## config.mk

```make
export PLATFORM = asap7
export DESIGN_NAME = button_events
export DESIGN_NICKNAME = d
export VERILOG_FILES = /design/src/rtl/button_events.sv
export SDC_FILE = /design/constraint.sdc
export NUM_CORES = 1
export LEC_CHECK = 0
export ABC_AREA = 0
export BUFFER_PORTS_ARGS = -buffer_cell BUFx2_ASAP7_75t_R
export CAP_MARGIN = 20
export CORE_UTILIZATION = 55
export CORNER = TC
export DETAILED_ROUTE_END_ITERATION = 8
export PLACE_DENSITY = 0.81
export SLEW_MARGIN = 20
export SYNTH_ARGS = -nofsm -noshare
export SYNTH_HDL_FRONTEND = slang
export SYNTH_SLANG_ARGS = --single-unit
```

## constraint.sdc

```tcl
# times in ps, capacitances in fF
create_clock -name clk -period 470 [get_ports clk]
set_clock_uncertainty 5 [all_clocks]
set_input_delay 0 -clock clk [delete_from_list [all_inputs] [get_ports clk]]
set_output_delay 0 -clock clk [all_outputs]
set_load 2 [all_outputs]
```

## src/rtl/button_events.sv

```systemverilog
// Turns a debounced button level into single-cycle press / release / long-press /
// auto-repeat events. One instance per button, fed directly by its debouncer.
module button_events #(
    parameter logic INVERT       = 1'b0,
    parameter int   CNT_WIDTH    = 24,
    parameter int   LONG_COUNT   = 1000000,
    parameter int   REPEAT_COUNT = 250000,
    parameter logic REPEAT_EN    = 1'b1
) (
    input  logic       clk,
    input  logic       rst,
    input  logic       level,
    input  logic       floating,
    output logic       press,
    output logic       key_release,
    output logic       long_press,
    output logic       key_repeat,
    output logic       held,
    output logic [1:0] state_dbg
);

    // "release" and "repeat" are language keywords, hence the key_ prefix on those ports.
    typedef enum logic [1:0] {
        IDLE   = 2'd0,
        HELD   = 2'd1,
        REPEAT = 2'd2
    } state_t;

    localparam logic [CNT_WIDTH-1:0] LONG_TC   = CNT_WIDTH'(LONG_COUNT - 1);
    localparam logic [CNT_WIDTH-1:0] REPEAT_TC = CNT_WIDTH'(REPEAT_COUNT - 1);

    state_t               state_q, state_d;
    logic [CNT_WIDTH-1:0] cnt_q, cnt_d;
    logic                 press_q, press_d;
    logic                 release_q, release_d;
    logic                 long_q, long_d;
    logic                 repeat_q, repeat_d;
    logic                 held_q, held_d;

    logic valid;
    logic pressed;

    assign valid   = ~floating;
    assign pressed = level ^ INVERT;

    always_comb begin
        state_d   = state_q;
        cnt_d     = cnt_q;
        press_d   = 1'b0;
        release_d = 1'b0;
        long_d    = 1'b0;
        repeat_d  = 1'b0;

        // Floating edges freeze everything, which stretches the hold intervals.
        if (valid) begin
            case (state_q)
                IDLE: begin
                    if (pressed) begin
                        state_d = HELD;
                        cnt_d   = '0;
                        press_d = 1'b1;
                    end
                end
                HELD: begin
                    if (!pressed) begin
                        state_d   = IDLE;
                        cnt_d     = '0;
                        release_d = 1'b1;
                    end else if (cnt_q == LONG_TC) begin
                        state_d = REPEAT;
                        cnt_d   = '0;
                        long_d  = 1'b1;
                    end else begin
                        cnt_d = cnt_q + CNT_WIDTH'(1);
                    end
                end
                REPEAT: begin
                    if (!pressed) begin
                        state_d   = IDLE;
                        cnt_d     = '0;
                        release_d = 1'b1;
                    end else if (REPEAT_EN) begin
                        if (cnt_q == REPEAT_TC) begin
                            cnt_d    = '0;
                            repeat_d = 1'b1;
                        end else begin
                            cnt_d = cnt_q + CNT_WIDTH'(1);
                        end
                    end else begin
                        cnt_d = '0;
                    end
                end
                default: begin
                    state_d = IDLE;
                    cnt_d   = '0;
                end
            endcase
        end

        // Registered from the next state so it rises with press and falls with release.
        held_d = (state_d != IDLE);
    end

    always_ff @(posedge clk or negedge rst) begin
        if (!rst) begin
            state_q   <= IDLE;
            cnt_q     <= '0;
            press_q   <= 1'b0;
            release_q <= 1'b0;
            long_q    <= 1'b0;
            repeat_q  <= 1'b0;
            held_q    <= 1'b0;
        end else begin
            state_q   <= state_d;
            cnt_q     <= cnt_d;
            press_q   <= press_d;
            release_q <= release_d;
            long_q    <= long_d;
            repeat_q  <= repeat_d;
            held_q    <= held_d;
        end
    end

    assign press       = press_q;
    assign key_release = release_q;
    assign long_press  = long_q;
    assign key_repeat  = repeat_q;
    assign held        = held_q;
    assign state_dbg   = state_q;

endmodule

```

==> metrics.md, run 1 <==
| Metric | Value |
|---|---|
| Largest net degree at the start of global routing | 32 |
| Multi-input logic area | 11.6 um2 |
| H-tree levels | 2 |
| Routed WL | between 400 and 500 um |
| Delay-heaviest family, CP | simple AND/OR/NAND/NOR gates |
| Net Switching | 36.8 uW |
| Crit-path cells | OR4x1 > OR4x1 > OR3x2 > OR5x1 > XOR2x2 > AND2x4 |
| Setup repair after global routing missed its margin | false |
| Final setup viols | 0 |
| Worst-margin pin slew | 132 ps |
| Slew HR | 58.6% |
| WP depth | 6 |
| CTS tree | built |
| Synth Register Bits | 31 |
| Area contributors post-synth | DFFASRHQNx1 46%, OAI21x1 5.1%, OR4x1 4.8% |
| Row count | 24 |
| Post-CTS Setup Inserts | 0 |
| Post-DP Area | roughly 28 um2 |
| WL/cell | 1.60 um |
| Ys Warns | 1 |
| Resize count post-CTS | 0 |
| IO Count | 11 |
| # fillers | 220 |
| Number of distinct library cells after synthesis | 27 |
| First-pass GRT wire length | between 700 and 800 um |
| Placed Cells | 259 |
| Critical path class | reg2reg |
| Crit path launch type | flip-flop |
| Fin util | between 60% and 70% |
| Synth Flop Type | DFFASRHQNx1 |
| Int Pwr | slightly below 80 uW |
| First-pass DRT Iterations | 2 |
| Syn Inst Count | between 150 and 200 |
| Core area | approximately 44 um2 |
| Min Tclk post-route | 395 ps |
| Post-DRT Antenna Nets | 0 |
| Lkg Pwr | between 0.02 and 0.025 uW |
| Total Die Area | between 70 and 80 um2 |
| WP data required | roughly 500 ps |
| Worst min path class | in2reg |
| Overall Global Routing Usage | around 7.4% |
| Via density | between 6 and 7 |
| Fmax | between 2000 and 3000 MHz |
| FF/Latch Area | roughly 12 um2 |
| CP peak stage delay | between 70 and 80 ps |
| Max_cap viols | 0 |
| M3 wire length | around 240 um |
| Setup TNS | 0 ps |
| Worst-case clock buffer depth | 2 |
| Register area share after synthesis | between 40% and 50% |
| P per Cell Area | roughly 4000 mW/mm2 |
| Final period utilization | between 80 and 90% |
| Total inserted antenna cells | 0 |
| Die Y-Extent | 8.78 um |
| Ys async rst share | 100% |
| Hold buffer count at CTS | 9 |
| Hold Crit Depth | 4 |
| CTS Buf Count | 5 |
| Worst vdd ir | between 0.0009 and 0.001 V |
| NumNets Final | 231 |
| Synth Area per Inst | around 0.14 um2 |
| DRC Markers | 0 |
| Initial Utilization | roughly 58% |
| Worst Path Max Fanout | 10 |
| Clk pwr share | a little under half |
| Final Hold Vio Count | 0 |
| DR WL M4 | approximately 37 um |
| CP Buf/Inv Count | 0 |
| Share of cells above drive strength 1 | between 20 and 30% |
| Flop pwr share | between 40% and 50% |
| Top cells by count, synth | 31 x DFFASRHQNx1, 27 x INVx1, 12 x OR4x1 |
| Final Cell Area | a little under 30 um2 |
| Crit-path most repeated cell | OR4x1 |
| Synth area leader | DFFASRHQNx1 |
| Vias in the first global route | approximately 1.7k |
| Pins Over Slew Limit | 0 |
| # port buffers | 10 |
| Die X | approximately 8.8 um |
| Comb power frac | between 10% and 20% |
| Clock Latency Late Sink | between 50 and 60 ps |
| CP Capture Type | flip-flop |
| GRT overflow | 0 |
| Slowest CP cell | DFFASRHQNx1 |
| Switching Fraction | about a third |
| Most frequent cell after synthesis | DFFASRHQNx1 |
| Post-Syn Area | approximately 25 um2 |
| WHS | about 2.8 ps |
| Synth top area share | about 46% |
| Reg clk slew, reported paths | ~30 ps |
| Root buf cell | BUFx2 |
| Outcome | finished, final reports clean |
| Post-DP HPWL | between 300 and 400 um |
| Layout area overhead | 16.5% |
| RePlAce Congestion | 0.532 |
| FF-to-FF path depth | 6 |
| WL M2 | roughly 160 um |
| Post-route insts no fill | about 280 |
| Clock sink count | 31 |
| Initial drt markers | 44 |
| Arrival @ worst endpoint | between 400 and 500 ps |
| Detailed-route via count | ~1.8k |
## registers in the layout, summed over array words and instances, names as in the netlist
signal / flops
key_repeat: 1
held: 1
key_release: 1
state_dbg: 2
long_press: 1
cnt_q: 24
press: 1
## metrics by stage
stage,setup slack (ps),total power [uW]
2_1_floorplan,99.2,57.9
3_3_place_gp,87.1,60.8
3_5_place_dp,81.2,61.1
4_1_cts,75.3,115
5_1_grt,65.8,119
6_report,74.5,115
## final cells by class
cell class,instances,share of cell area (%)
multi-input cells,112,39.3
clock buffers,7,2.52
clock inverters,1,0.247
well taps,48,4.75
tie cells,31,4.60
repair buffers,19,4.70
flip-flops and latches,31,39.9
inverters,27,4.01
## cells by family after synthesis
group	share of synthesized area, %
xor gates and xnor gates	3.17
AOI/OAI and AO/OA	15.3
other	0.173
DFF	46.5
and+or+nand+nor	27.3
buffers and inverters	7.55
## layout by cell type (no fill, tap or decap), types with 4 or more instances in the layout
cell type / count
OR5x1: 5
TIEHIx1: 31
NAND2x1: 5
OR4x1: 12
DFFASRHQNx1: 31
XOR2x2: 4
AND3x1: 11
OR2x2: 6
OR3x1: 7
AND2x2: 7
BUFx2: 24
NOR2x1: 5
OA211x2: 7
INVx1: 27
AND4x1: 7
OAI21x1: 11
AO32x1: 5
AO21x1: 9
## power groups by stage
stage / Sequential, uW / Combinational (uW) / Clock, uW
after floorplan: 47.3 / 10.6 / 0
after global placement: 47.8 / 12.9 / 0
after detailed placement: 47.9 / 13.2 / 0
after CTS: 46.3 / 14.6 / 54.5
after global routing: 46.4 / 15.5 / 56.7
final: 46.4 / 14.7 / 53.8
## worst min-delay path: cells and delay by family
family | cells | cell delay (ps)
buf+inv | 3 | 54
compound gates | 1 | 22
## final timing paths
check	slack, ps	start	end
min	3	floating	held
max reg2reg	75	cnt_q[0]	cnt_q[16]
max in group asynchronous	418	rst	cnt_q[9]
min reg2reg	73	cnt_q[23]	cnt_q[23]
min in group asynchronous	8	rst	press
max	75	cnt_q[0]	cnt_q[16]
## layer usage
metal / GRT usage (%) / vias up / share of wire (%)
M1: - / 703 / -
M3: 15.3 / 104 / 54
M5: 1.68 / 0 / 1.4
M2: 16.6 / 1020 / 36
M6: 0 / 0 / 0
M7: 0 / - / 0
M4: 2.14 / 8 / 8.4
No activity file was read; power rests on OpenSTA's default activity.
==> run 2: changes to the inputs <==
- clock period: 470 -> 410 ps (I/O delays scaled with it)
==> metrics.md, run 2 (synthesis gave the netlist of run 1 again) <==
| Metric | Value |
|---|---|
| Overall Global Routing Usage | 7.35% (about the same) |
| Min Tclk post-route | 370 ps (-25.5 ps) |
| Outcome | finished, final reports clean |
| Post-CTS Setup Inserts | 0 (unchanged) |
| Initial drt markers | 47 (+6.8%) |
| # fillers | 225 (+2.3%) |
| Initial Utilization | 57.8% (unchanged) |
| Final period utilization | 90.2% (+6.1 points) |
| Post-route insts no fill | 280 (+1.4%) |
| Fmax | 2700 MHz (+6.9%) |
| WL/cell | 1.57 um (-1.9%) |
| CTS tree | built |
| Row count | 24 (unchanged) |
| RePlAce Congestion | 0.549 (+3.1%) |
| WHS | 6.41 ps (+3.58 ps) |
| Reg-to-Reg Start | cnt_q[0] |
| CP Buf/Inv Count | 0 (unchanged) |
| Slew HR | 58.4% (-0.25 points) |
| Total inserted antenna cells | 0 (unchanged) |
| Worst-margin pin slew | 133 ps (+0.812 ps) |
| Worst Path Max Fanout | 6 (-4) |
| CP peak stage delay | 79 ps (about the same) |
| Crit. Startpoint | cnt_q[0] |
| Lkg Pwr | 0.0210 uW (+2.6%) |
| NumNets Final | 235 (+1.7%) |
| Setup TNS | 0 ps (unchanged) |
| M4 usage | 2.25% (+0.11 points) |
| Post-Place Worst Slack | 48.9 ps (-32.3 ps) |
| Slowest CP cell | DFFASRHQNx1 |
| Layout area overhead | 17.9% |
| Placed Cells | 262 (+1.2%) |
| Vias in the first global route | 1670 (-1.1%) |
| Resize count post-CTS | 0 (unchanged) |
| Worst vdd ir | 0.00124 V (+27%) |
| Top reg by flops | cnt_q |
| Die X | 8.78 um (unchanged) |
| Core area | 43.7 um2 (unchanged) |
| Max reg flops | 24 (unchanged) |
| Root buf cell | BUFx2 |
| Most frequent cells in the layout | 31 x DFFASRHQNx1, 31 x TIEHIx1, 27 x INVx1 |
| CTS Buf Count | 5 (unchanged) |
| Setup WS post-layout | 40.0 ps (-34.5 ps) |
| Fin util | 68.2% (+0.77 points) |
| Post-DRT Antenna Nets | 0 (unchanged) |
| Share of cells above drive strength 1 | 26.3% (+1.3 points) |
| Post-DP HPWL | 320 um (+0.56%) |
| Crit-path most repeated cell | OR4x1 |
| CP Capture Type | flip-flop |
| Clock sink count | 31 (unchanged) |
| Setup repair after global routing missed its margin | false |
| Max_cap viols | 0 (unchanged) |
| H-tree levels | 2 (unchanged) |
| Final Hold Vio Count | 0 (unchanged) |
| GRT overflow | 0 (unchanged) |
| M3 usage | 15.3% (unchanged) |
| Crit path launch type | flip-flop |
| Reg clk slew, reported paths | 31 ps (about the same) |
| Total Die Area | 77.1 um2 (unchanged) |
| Pins Over Slew Limit | 0 (unchanged) |
| # port buffers | 10 (unchanged) |
| Crit-path cells | OR4x1 > OR4x1 > OR3x2 > OR5x1 > XOR2x2 > AND2x4 |
| Routed WL | 439 um (-0.45%) |
| Arrival @ worst endpoint | 400 ps (-26 ps) |
| Worst-case clock buffer depth | 2 (unchanged) |
| Most Crowded Layer GR | M2 |
| First-pass DRT Iterations | 4 (+2) |
| Final setup viols | 0 (unchanged) |
| DRC Markers | 0 (unchanged) |
| First-pass GRT wire length | 741 um (-0.67%) |
| Detailed-route via count | 1874 (+2.1%) |
| Critical path class | reg2reg |
| Delay-heaviest family, CP | simple AND/OR/NAND/NOR gates |
| Worst min path class | in2reg |
| Clock Latency Late Sink | 50 ps (about the same) |
| IO Count | 11 (unchanged) |
| WP data required | 440 ps (-60 ps) |
| Die Y-Extent | 8.78 um (unchanged) |
| Largest net degree at the start of global routing | 32 (unchanged) |
| GRT M2 Usage | 16.3% (-0.30 points) |
| P per Cell Area | 4460 mW/mm2 (+14%) |
| Via density | 6.69 (+0.67%) |
| Hold path start | level |
[run 2: cell count changes in the layout (fill, tap and decap cells not counted)]
cell	before	now
BUFx2	24	25
BUFx3	0	3
[run 2: power by group]
| part | switching (uW) | total [uW] | internal [uW] |
|---|---|---|---|
| Sequential | 1.51 | 53.1 | 51.6 |
| Combinational | 10.7 | 17.5 | 6.83 |
| Clock | 30.6 | 62.2 | 31.7 |
[run 2: routing by layer]
| metal | wire length, um | vias to the layer above |
|---|---|---|
| M1 | - | 711 |
| M2 | 157 | 1029 |
| M3 | 234 | 126 |
| M4 | 42 | 8 |
| M5 | 5 | 0 |
| M6 | 0 | 0 |
| M7 | 0 | - |
[run 2: final cells by class]
cell class / instances / area, um2 / area share [%]
clock buffer: 7 / 0.744 / 2.49
sequential: 31 / 11.8 / 39.4
clock inverter: 1 / 0.0729 / 0.244
timing repair buffer: 23 / 1.72 / 5.77
tie: 31 / 1.36 / 4.55
multi-input combinational: 112 / 11.6 / 38.9
inverter: 27 / 1.18 / 3.96
tap: 48 / 1.40 / 4.69
[run 2: repair_timing]
action,4_1_cts,5_1_grt
setup endpoints to repair,0,0
hold buffers,9,1
hold endpoints to repair,38,1
[run 2: stage by stage]
step	area [um2]	power (uW)
2_1_floorplan	26.6	66.4
3_3_place_gp	28.3	70.3
3_5_place_dp	28.3	70.5
4_1_cts	29.7	133
5_1_grt	29.8	137
6_report	29.8	133
[run 2: worst paths after layout]
check	to	slack, ps	depth (start not counted)
min in group asynchronous	press	10	4
max in group asynchronous	cnt_q[10]	356	4
min reg2reg	cnt_q[23]	73	2
max reg2reg	cnt_q[16]	40	6
max	cnt_q[16]	40	6
min	state_dbg[1]	6	4
[run 2: worst reg2reg max path: cells and delay by family (launching register included)]
family / cells / stage delay, ps
simple gates: 5 / 226
flops: 1 / 79
xor+xnor: 1 / 45
==> run 3: changes to the inputs <==
- BUFFER_PORTS_ARGS: -buffer_cell BUFx2_ASAP7_75t_R -> not set
- DONT_BUFFER_PORTS: not set -> 1
- PLACE_DENSITY: 0.81 -> 0.79
- SETUP_SLACK_MARGIN: not set -> 15.0
==> metrics.md, run 3 (synthesis gave the netlist of run 1 again) <==
| Metric | Value |
|---|---|
| Final setup viols | 0 (unchanged) |
| Worst min path class | in2reg |
| Crit-path cells | OR4x1 > OR4x1 > OR3x2 > OR5x1 > XOR2x2 > AND2x4 |
| Overall Global Routing Usage | 7.22% (-0.13 points) |
| Post-CTS Setup Inserts | 0 (unchanged) |
| Worst-case clock buffer depth | 2 (unchanged) |
| M3 wire length | 222 um (-5.1%) |
| Setup TNS | 0 ps (unchanged) |
| Final Hold Vio Count | 0 (unchanged) |
| CTS Buf Count | 5 (unchanged) |
| Post-Place Worst Slack | 48.1 ps (-0.796 ps) |
| Total Die Area | 77.1 um2 (unchanged) |
| Worst-margin pin slew | 133 ps (-0.682 ps) |
| DRC Markers | 0 (unchanged) |
| Share of cells above drive strength 1 | 23.7% (-2.6 points) |
| Max reg flops | 24 (unchanged) |
| Crit. Startpoint | cnt_q[0] |
| Crit path launch type | flip-flop |
| Layout area overhead | 15.4% |
| Die Y-Extent | 8.78 um (unchanged) |
| Most frequent cells in the layout | 31 x DFFASRHQNx1, 31 x TIEHIx1, 27 x INVx1 |
| Row count | 24 (unchanged) |
| Die X | 8.78 um (unchanged) |
| Final Cell Area | 29.2 um2 (-2.1%) |
| Final period utilization | 89.4% (-0.85 points) |
| Clock sink count | 31 (unchanged) |
| Detailed-route via count | 1781 (-5.0%) |
| Largest net degree at the start of global routing | 32 (unchanged) |
| Total inserted antenna cells | 0 (unchanged) |
| CTS tree | built |
| DR WL M4 | 37 um (-12%) |
| WP data required | 438 ps (about the same) |
| # port buffers | 0 (-10) |
| Post-DRT Antenna Nets | 0 (unchanged) |
| Routed WL | 435 um (-0.91%) |
| Via density | 6.55 (-2.2%) |
| Post-DP Area | 27.5 um2 (-2.6%) |
| NumNets Final | 227 (-3.4%) |
| Reg-to-Reg Start | cnt_q[0] |
| Setup WS post-layout | 43.5 ps (+3.49 ps) |
| Root buf cell | BUFx2 |
| Pins Over Slew Limit | 0 (unchanged) |
| Reg clk slew, reported paths | 28 ps (-3 ps) |
| Max_cap viols | 0 (unchanged) |
| Clock Latency Late Sink | 50 ps (about the same) |
| First-pass DRT Iterations | 4 (unchanged) |
| Top reg by flops | cnt_q |
| CP Buf/Inv Count | 0 (unchanged) |
| Delay-heaviest family, CP | simple AND/OR/NAND/NOR gates |
| WL M2 | 169 um (+7.6%) |
| Setup repair after global routing missed its margin | false |
| Worst r2r dst | cnt_q[16] |
| FF-to-FF setup slack | 44 ps (+3 ps) |
| Core area | 43.7 um2 (unchanged) |
| Arrival @ worst endpoint | 395 ps (-5 ps) |
| Slew HR | 58.6% (+0.21 points) |
| Worst Path Max Fanout | 6 (unchanged) |
| Resize count post-CTS | 0 (unchanged) |
| FF-to-FF path depth | 6 (unchanged) |
| Min Tclk post-route | 366 ps (-3.49 ps) |
| Critical path class | reg2reg |
| Fmax | 2730 MHz (+0.95%) |
| Initial Utilization | 57.8% (unchanged) |
| Outcome | finished, final reports clean |
| CP endpoint | cnt_q[16] |
| CP peak stage delay | 79 ps (about the same) |
| Worst vdd ir | 0.00117 V (-6.0%) |
| P per Cell Area | 4430 mW/mm2 (-0.66%) |
| Crit-path most repeated cell | OR4x1 |
| IO Count | 11 (unchanged) |
| Fin util | 66.8% (-1.4 points) |
| WP depth | 6 (unchanged) |
| Hold buffer count at CTS | 12 (+3) |
| H-tree levels | 2 (unchanged) |
| Lkg Pwr | 0.0201 uW (-4.1%) |
| Slowest CP cell | DFFASRHQNx1 |
| First-pass GRT wire length | 734 um (-0.94%) |
| Vias in the first global route | 1716 (+2.8%) |
| Initial drt markers | 48 (+2.1%) |
| Post-DP HPWL | 315 um (-1.6%) |
| RePlAce Congestion | 0.510 (-7.1%) |
| GRT overflow | 0 (unchanged) |
| WL/cell | 1.60 um (+2.0%) |
| CP Capture Type | flip-flop |
-- run 3: cell types whose count changed in the layout (fill, tap and decap cells not counted), sizes merged --
| cell | change |
|---|---|
| INV | -1 |
| BUF | -7 |
-- run 3: power breakdown --
group	leakage (uW)	total (uW)	switching [uW]	internal, uW
Sequential	0.00444	53.2	1.53	51.6
Combinational	0.0148	16.6	10.5	6.06
Clock	0.000887	59.5	28.5	31.0
Total	0.0201	129	40.6	88.7
-- run 3: metrics by stage --
step / instances / hold slack [ps] / power, uW
final: 272 / 6.06 / 129
after global placement: 252 / -25.6 / 67.1
after CTS: 272 / 3.26 / 130
after floorplan: 209 / -26.2 / 66.4
after detailed placement: 252 / -25.6 / 67.3
after global routing: 272 / 3.16 / 134
-- run 3: how the worst min path moves through the flow --
stage | start | endpoint | slack (ps) | cells past startpoint
after CTS | floating | held | 3 | 4
after global placement | rst | key_repeat | -26 | 0
after global routing | floating | held | 3 | 4
final | floating | held | 6 | 4
after detailed placement | rst | cnt_q[17] | -26 | 0
after floorplan | rst | cnt_q[0] | -26 | 0
-- run 3: area by class of cell --
type | instances | area [um2]
clock buffer | 8 | 0.787
fill | 224 | 14.5
inverter | 27 | 1.18
multi-input combinational | 112 | 11.6
sequential | 31 | 11.8
tap | 48 | 1.40
tie | 31 | 1.36
timing repair buffer | 15 | 1.14
-- run 3: worst register-to-register path: cells and delay by family (launching register included) --
| kind | cells | stage delay (ps) |
|---|---|---|
| XOR/XNOR | 1 | 44 |
| flip-flops | 1 | 79 |
| AND/OR/NAND/NOR | 5 | 224 |
-- run 3: layer usage --
metal	track usage [%]	up-vias	part of all wire, %
M1	-	695	-
M2	16.5	1000	39
M3	14.7	78	51
M4	2.04	8	8.5
M5	1.85	0	1.1
M6	0	0	0
M7	0	-	0
